$ cat config.mk
export PLATFORM = ihp-sg13g2
export DESIGN_NAME = run_ctrl
export DESIGN_NICKNAME = d
export VERILOG_FILES = /design/src/rtl/run_ctrl_pkg.sv /design/src/rtl/run_ctrl_sat_counter.sv /design/src/rtl/run_ctrl.sv
export SDC_FILE = /design/constraint.sdc
export NUM_CORES = 1
export LEC_CHECK = 0
export BUFFER_PORTS_ARGS = -buffer_cell sg13g2_buf_2
export CAP_MARGIN = 20
export CORE_ASPECT_RATIO = 0.75
export CORE_MARGIN = 20
export CORE_UTILIZATION = 50
export CTS_CLUSTER_SIZE = 4
export DETAILED_ROUTE_END_ITERATION = 10
export PLACE_DENSITY = 0.77
export SETUP_SLACK_MARGIN = 0.2
export SLEW_MARGIN = 30
export SYNTH_ARGS = -nofsm -noshare
export SYNTH_HDL_FRONTEND = slang
export SYNTH_SLANG_ARGS = --single-unit
$ cat constraint.sdc
create_clock -name CLK -period 4.35 [get_ports CLK]
set_input_delay 0.435 -clock CLK [delete_from_list [all_inputs] [get_ports CLK]]
set_output_delay 0.435 -clock CLK [all_outputs]
set_load 0.1 [all_outputs]
$ cat src/rtl/run_ctrl_pkg.sv
// Shared types and defaults for the run_ctrl start/halt sequencer.
package run_ctrl_pkg;

  typedef enum logic [1:0] {
    IDLE,
    INIT,
    RUN,
    DONE
  } run_state_t;

  localparam int unsigned RUN_CTRL_INIT_MIN_DEF = 2;

  // A zero minimum still needs one INIT cycle to pulse core_rst.
  function automatic int unsigned init_min_eff(input int unsigned m);
    return (m == 0) ? 1 : m;
  endfunction

endpackage

$ cat src/rtl/run_ctrl_sat_counter.sv
// Up-counter with synchronous clear that sticks at all-ones instead of wrapping.
module sat_counter #(
  parameter int unsigned W = 8
) (
  input  logic         clk,
  input  logic         rst,
  input  logic         clr,
  input  logic         en,
  output logic [W-1:0] q
);

  logic [W-1:0] q_q;
  logic [W-1:0] q_d;

  always_comb begin
    q_d = q_q;
    if (clr) begin
      q_d = '0;
    end else if (en && (q_q != '1)) begin
      q_d = q_q + W'(1);
    end
  end

  always_ff @(posedge clk or posedge rst) begin
    if (rst) begin
      q_q <= '0;
    end else begin
      q_q <= q_d;
    end
  end

  assign q = q_q;

endmodule

$ cat src/rtl/run_ctrl.sv
// Host start/halt sequencer: core reset pulse, run window, cycle count and watchdog.
module run_ctrl
  import run_ctrl_pkg::*;
#(
  parameter int unsigned     CNT_W          = 32,
  parameter longint unsigned TIMEOUT_CYCLES = 64'd1_000_000,
  parameter int unsigned     INIT_MIN       = RUN_CTRL_INIT_MIN_DEF
) (
  input  logic             CLK,
  input  logic             Reset,
  input  logic             start,
  input  logic             halt_req,
  output logic             core_rst,
  output logic             run_en,
  output logic             Halt,
  output logic             timeout,
  output logic [CNT_W-1:0] cycle_count
);

  localparam int unsigned     INIT_MIN_EFF = init_min_eff(INIT_MIN);
  localparam int unsigned     INIT_W       = $clog2(INIT_MIN_EFF + 1);
  localparam longint unsigned CNT_MAX      = (CNT_W >= 64) ? 64'hFFFF_FFFF_FFFF_FFFF
                                                           : ((64'd1 << CNT_W) - 64'd1);
  // The count can never reach a limit beyond its own range, so such a watchdog is off.
  localparam bit              WD_EN        = (TIMEOUT_CYCLES != 64'd0) &&
                                             (TIMEOUT_CYCLES <= CNT_MAX);
  localparam logic [CNT_W-1:0] WD_LAST     = CNT_W'(TIMEOUT_CYCLES - 64'd1);

  if ((TIMEOUT_CYCLES != 64'd0) && !WD_EN) begin : g_wd_warn
    $warning("run_ctrl: TIMEOUT_CYCLES does not fit in CNT_W bits, watchdog disabled");
  end

  run_state_t        state_q;
  run_state_t        state_d;
  logic [INIT_W-1:0] init_cnt_q;
  logic [INIT_W-1:0] init_cnt_d;
  logic              timeout_q;
  logic              timeout_d;
  logic              cnt_clr;
  logic              cnt_en;
  logic              wd_hit;

  always_comb begin
    state_d    = state_q;
    init_cnt_d = '0;
    timeout_d  = timeout_q;
    wd_hit     = WD_EN && (cycle_count == WD_LAST);

    case (state_q)
      IDLE: begin
        if (start) state_d = INIT;
      end
      INIT: begin
        timeout_d = 1'b0;
        if (!start && (init_cnt_q >= INIT_W'(INIT_MIN_EFF))) state_d = RUN;
      end
      RUN: begin
        if (start) begin
          state_d = INIT;
        end else if (halt_req) begin
          state_d   = DONE;
          timeout_d = 1'b0;
        end else if (wd_hit) begin
          state_d   = DONE;
          timeout_d = 1'b1;
        end
      end
      DONE: begin
        if (start) state_d = INIT;
      end
      default: state_d = IDLE;
    endcase

    // The entry cycle counts as the first INIT cycle, so INIT lasts exactly INIT_MIN cycles.
    if (state_d == INIT) begin
      timeout_d  = 1'b0;
      init_cnt_d = (state_q != INIT)                      ? INIT_W'(1) :
                   (init_cnt_q >= INIT_W'(INIT_MIN_EFF)) ? init_cnt_q :
                                                           init_cnt_q + INIT_W'(1);
    end

    cnt_clr  = (state_q == INIT) || (state_d == INIT);
    cnt_en   = (state_q == RUN);

    core_rst = (state_q == IDLE) || (state_q == INIT);
    run_en   = (state_q == RUN);
    Halt     = (state_q == DONE);
    timeout  = timeout_q;
  end

  always_ff @(posedge CLK or posedge Reset) begin
    if (Reset) begin
      state_q    <= IDLE;
      init_cnt_q <= '0;
      timeout_q  <= 1'b0;
    end else begin
      state_q    <= state_d;
      init_cnt_q <= init_cnt_d;
      timeout_q  <= timeout_d;
    end
  end

  sat_counter #(
    .W(CNT_W)
  ) u_cycle_cnt (
    .clk (CLK),
    .rst (Reset),
    .clr (cnt_clr),
    .en  (cnt_en),
    .q   (cycle_count)
  );

endmodule

==> results.ini, run 1 <==
[run_status]
status = finished, final reports clean

[die]
num_rows = 20
initial_core_util = 0.527
die-area_um2 = 17400
ios = 40
die_width_um = 146
n_tap_cell = 0
coreArea_um2 = 7980
die_h_um = 119

[finish]
fin_util = 0.588
antennaDiodeCount = 0
layout-drive-gt1-share = 0.182
nFillCells = 445
design_area_um2 = 4690
layout.nets = 328
syn2layout_area_growth_pct = 11.6

[timing]
rsz0062_at_grt = no
final_hold_viol_count = 0
fin_setup_tns_ns = 0
slew_viol_final = 0
setup_viol = 0
period_share = 0.423
slew_headroom = 0.816
fin_worst_skew_ns = 0.00439
drv_fanout = 0
tightest_slew_ns = 0.460
max_freq_ghz = 0.543
layout_min_cycle_time_ns = 1.84

[route]
drt_wl_total_um = 8370
first_iter_violations = 194
vias_per_cell = 6.55
num_vias = 2129
ant_nets = 0
wl_per_cell_um = 25.8
drt_first_pass_iters = 4
drc_errors = 0

[logic_synthesis]
synth_area_per_cell_um2 = 15.7
yosysTopAreaCell = dfrbpq_1
synth_flop_cell = dfrbpq_1
synth_warnings = 1
synth_cell_type_count = 30
netlist_instances = 268
yosysTopAreaCellShare = 0.431
synth_area_leaders = dfrbpq_1 (43%), mux2_1 (8.2%), nor2_1 (5.4%)
syn_area_um2 = 4200
synth_seq_area_share = 0.431
synth.net_count = 272
synth_seq_cells = 37

[global_route]
grt_pass1_wl_um = 13300
grt-ovfl-total = 0
grt_pass1_vias = 2166
grt_use_total = 0.0676
grt_max_degree = 9
antenna_found_initial = 0

[setup_path]
end_kind = register
crit_arrival_ns = 1.96
critical_path.max_fanout = 8
start_kind = register
critPathRequiredTime_ns = 4.47
critPathKind = register to register

[power_and_ir_drop]
vdd_drop_max_uv = 2090
pwr_density_cell_nw_per_um2 = 164
power_frac_clock = 0.201
netSwitchingPower_uw = 179
p_seq_frac = 0.640
p_int_uw = 589
pwr-share-comb = 0.159
p_sw_frac = 0.234
leakage_nw = 225

[placed_design]
placed_area_um2 = 4540
gp_congestion = 0.500
port_buffers = 39
place_hpwl_um = 6510

[min_path]
hold_path.class = register to register

[clock_network]
cts.sinks = 37
tritoncts.num_buffers = 9
holdBufCountCts = 0
cts.root.buffer_cell = buf_4
cts_setup_buffers = 0
clk_latency_ns = 0.23
cts_buffer_depth = 2
cts_tree = built
path_clk_slew_ns = 0.04
cts_max_level = 3
cts_resized = 0

[job]
drv_cap = 0

synth_stat cells (all sizes together) (5+ instances only):
cell type	number
dfrbpq	37
nor2	31
and2	19
mux2	19
nand3	18
inv	16
nand4	16
nor3	16
nor4	15
nand2	14
buf	12
o21ai	11
and4	9
or3	9
a21oi	8
a22oi	5
state kept, by name, summed over array words and instances, names as in the netlist:
name           count
u_cycle_cnt.q     32
init_cnt_q         2
state_q            2
timeout            1
kinds of logic (layout without fill, tap and decap cells):
family	count (synthesis)	after routing	synth area share
AO/OA/AOI/OAI	24	24	0.0539
flip-flops	37	37	0.431
buffers and inverters	28	85	0.0552
multiplexers	19	19	0.0820
XOR/XNOR	1	1	0.00345
AND/OR/NAND/NOR	159	159	0.374
worst max-delay path, cell delays in order, from the launching register on:
cell and delay [ns]:
dfrbpq_1 0.26, and3_1 0.22, nand4_1 0.43, nor4_1 0.48
nand3_1 0.19, mux2_1 0.16
layout by cell type, fill, tap and decap left out:
cell type	n
and3_1	2
or3_1	4
and2_1	19
nor3_2	3
nor4_1	14
a22oi_1	5
a21oi_1	8
buf_2	39
or4_2	1
nor2_1	31
nand4_1	16
or3_2	5
and4_1	9
xnor2_1	1
inv_1	19
nor4_2	1
buf_4	9
nor3_1	13
or2_2	1
nand3b_1	3
nand2b_1	3
mux2_1	19
o21ai_1	11
nand2_1	14
buf_1	18
or4_1	1
dfrbpq_1	37
nor2b_1	1
nand3_1	18
layout make-up:
type / count / area (µm²) / share of cell area
inverter: 16 / 87.1 / 0.0186
sequential: 37 / 1810 / 0.386
clock buffer: 9 / 131 / 0.0279
clock inverter: 3 / 16.3 / 0.00348
timing repair buffer: 57 / 484 / 0.103
multi-input combinational: 203 / 2160 / 0.460
path summary, 6_finish.rpt:
path	cells after the start	slack, ns	startpoint	to
max in group asynchronous	5	3.07	Reset	u_cycle_cnt.q[22]
setup / recovery	5	2.51	u_cycle_cnt.q[0]	u_cycle_cnt.q[30]
setup reg to reg	5	2.51	u_cycle_cnt.q[0]	u_cycle_cnt.q[30]
min in group asynchronous	2	0.52	Reset	u_cycle_cnt.q[30]
hold reg to reg	2	0.31	timeout	timeout
hold / removal	2	0.31	timeout	timeout
power groups by stage:
stage                     clock [mW]  sequential [mW]  combinational, mW
after floorplan                    0            0.497             0.0897
after global placement             0            0.496              0.119
after detailed placement           0            0.497              0.121
after CTS                      0.159            0.491              0.122
after global routing           0.172            0.493              0.134
final                          0.154            0.492              0.122
metrics by stage:
step	worst slack [ns]	std cells	hold slack, ns	total power [mW]
after floorplan	2.53	268	0.290	0.587
after global placement	2.65	313	0.298	0.615
after detailed placement	2.61	313	0.303	0.618
after CTS	2.59	325	0.316	0.772
after global routing	2.45	325	0.331	0.799
final	2.51	325	0.308	0.768
routing by layer:
| layer | vias up | wire length [µm] | GRT usage |
|---|---|---|---|
| Metal5 | - | 0 | 0 |
| Metal3 | 50 | 4200 | 0.123 |
| Metal2 | 967 | 3970 | 0.150 |
| Metal1 | 1112 | - | - |
| Metal4 | 0 | 201 | 0 |
No activity file was read; power rests on OpenSTA's default activity.
==> run 2: changes to the inputs <==
==> constraint.sdc (replaced) <==
create_clock -name CLK -period 1.7 [get_ports CLK]
set_input_delay 0.17 -clock CLK [delete_from_list [all_inputs] [get_ports CLK]]
set_output_delay 0.17 -clock CLK [all_outputs]
set_load 0.1 [all_outputs]
==> results.ini, run 2 (same netlist as run 1, synthesis figures left out) <==
[run_status]
status = finished, final reports clean  ; unchanged

[timing]
final_hold_viol_count = 0  ; unchanged
rsz0062_at_grt = no  ; unchanged
fin_worst_skew_ns = 0.00813  ; was 0.00439 ns
fin_setup_tns_ns = 0  ; unchanged
period_share = 0.857  ; was 0.423
drv_fanout = 0  ; unchanged
slew_headroom = 0.865  ; was 0.816
max_freq_ghz = 0.687  ; was 0.543 GHz
holdWs_ns = 0.0836  ; was 0.308 ns
slew_viol_final = 0  ; unchanged
layout_min_cycle_time_ns = 1.46  ; was 1.84 ns
tightest_slew_ns = 0.337  ; was 0.460 ns
setup_viol = 0  ; unchanged

[global_route]
grt_use_total = 0.0713  ; was 0.0676
grt_pass1_wl_um = 14000  ; was 13300 µm
grt_pass1_vias = 2248  ; was 2166
grt-ovfl-total = 0  ; unchanged
grt_max_degree = 9  ; unchanged
antenna_found_initial = 0  ; unchanged

[min_path]
holdPathStages = 2  ; unchanged
hold_start = start  ; was timeout
hold_path.class = input pin to register  ; was register to register
hold_end = state_q[1]  ; was timeout

[finish]
layout.nets = 341  ; was 328
multi_input_area_um2 = 2180  ; was 2160 µm²
nFillCells = 455  ; was 445
syn2layout_area_growth_pct = 16.9  ; was 11.6%
largest_register_ffs = 32  ; unchanged
mostFrequentLayoutCell = buf_2  ; unchanged
seq_area_um2 = 1860  ; was 1810 µm²
layout_common_cells = buf_2 (40), nor2_1 (31), buf_1 (29)  ; was buf_2 (39), dfrbpq_1 (37), nor2_1 (31)
layout-drive-gt1-share = 0.279  ; was 0.182
antennaDiodeCount = 0  ; unchanged

[clock_network]
clk_latency_ns = 0.23  ; about the same
cts_tree = built  ; unchanged
cts_max_level = 3  ; unchanged
path_clk_slew_ns = 0.04  ; about the same
cts.sinks = 37  ; unchanged
cts_buffer_depth = 2  ; unchanged
cts.root.buffer_cell = buf_4  ; unchanged
tritoncts.num_buffers = 9  ; unchanged

[die]
coreArea_um2 = 7980  ; unchanged
die_width_um = 146  ; unchanged
die_h_um = 119  ; unchanged
die-area_um2 = 17400  ; unchanged
initial_core_util = 0.527  ; unchanged
ios = 40  ; unchanged
num_rows = 20  ; unchanged
n_tap_cell = 0  ; unchanged

[route]
ant_nets = 0  ; unchanged
first_iter_violations = 156  ; was 194
wl_per_cell_um = 26.0  ; was 25.8 µm
drt_wl_total_um = 8870  ; was 8370 µm
vias_per_cell = 6.42  ; was 6.55
num_vias = 2190  ; was 2129
drc_errors = 0  ; unchanged
drt_first_pass_iters = 4  ; unchanged

[setup_path]
end_kind = register  ; unchanged
r2r_cells = 7  ; was 5
start_kind = register  ; unchanged
rr_startpoint = u_cycle_cnt.q[28]  ; was u_cycle_cnt.q[0]
critical_path.max_fanout = 6  ; was 8
crit_arrival_ns = 1.57  ; was 1.96 ns
r2r_setup_slack_ns = 0.24  ; was 2.51 ns
worstReg2RegEnd = u_cycle_cnt.q[5]  ; was u_cycle_cnt.q[30]
critPathKind = register to register  ; unchanged
critPathRequiredTime_ns = 1.82  ; was 4.47 ns

[power_and_ir_drop]
pwr_density_cell_nw_per_um2 = 408  ; was 164 nW/µm²
p_total_mw = 2.01  ; was 768 µW
leakage_nw = 208  ; was 225 nW
vdd_drop_max_uv = 9400  ; was 2090 µV

[job]
drv_cap = 0  ; unchanged

[placed_design]
gp_congestion = 0.508  ; was 0.500
place_hpwl_um = 6810  ; was 6510 µm
port_buffers = 39  ; unchanged

## run 2: how the worst max path moves through the flow
| stage | start | to | slack [ns] |
|---|---|---|---|
| floorplan | u_cycle_cnt.q[28] | u_cycle_cnt.q[11] | 0.10 |
| global placement | u_cycle_cnt.q[0] | u_cycle_cnt.q[5] | 0.23 |
| detailed placement | u_cycle_cnt.q[0] | u_cycle_cnt.q[5] | 0.20 |
| CTS | u_cycle_cnt.q[28] | u_cycle_cnt.q[5] | 0.22 |
| global route | u_cycle_cnt.q[28] | u_cycle_cnt.q[26] | 0.18 |
| finish | u_cycle_cnt.q[28] | u_cycle_cnt.q[5] | 0.24 |
## run 2: layer usage
layer	up-vias	wire length (µm)	global-route usage
Metal5	-	58	0
Metal4	5	245	0.000816
Metal3	46	4250	0.125
Metal1	1140	-	-
Metal2	999	4310	0.164
## run 2: cell type report
cell class	count	share of cell area
inverters	16	0.0177
flip-flops and latches	37	0.379
repair buffers	70	0.124
multi-input cells	203	0.445
clock inverters	3	0.00332
clock buffers	12	0.0310
## run 2: through the flow
stage | utilization | instances | setup slack (ns) | cell area, µm²
floorplan | - | 268 | 0.102 | 4310
global placement | 0.586 | 323 | 0.229 | 4680
detailed placement | 0.586 | 323 | 0.204 | 4680
CTS | 0.610 | 339 | 0.219 | 4870
global route | 0.615 | 341 | 0.176 | 4910
finish | 0.615 | 341 | 0.244 | 4910
## run 2: timing repair
action / CTS / global route
hold buffers: 0 / 0
endpoints found under the setup margin: 4 / 20
setup buffers: 1 / 2
gates resized for setup: 1 / 2
hold endpoints to repair: 0 / 0
pin swaps: 1 / 2
## run 2: power breakdown
group,internal (mW),switching (mW)
combinational,0.0845,0.231
sequential,1.23,0.0316
clock,0.219,0.208
total,1.53,0.471
## run 2: worst max-delay path: stages, from the launching register on
cell	delay, ns
dfrbpq_2	0.22
and4_1	0.24
nand4_1	0.18
buf_4	0.13
nor3_2	0.17
buf_1	0.18
nor3_1	0.08
mux2_1	0.14
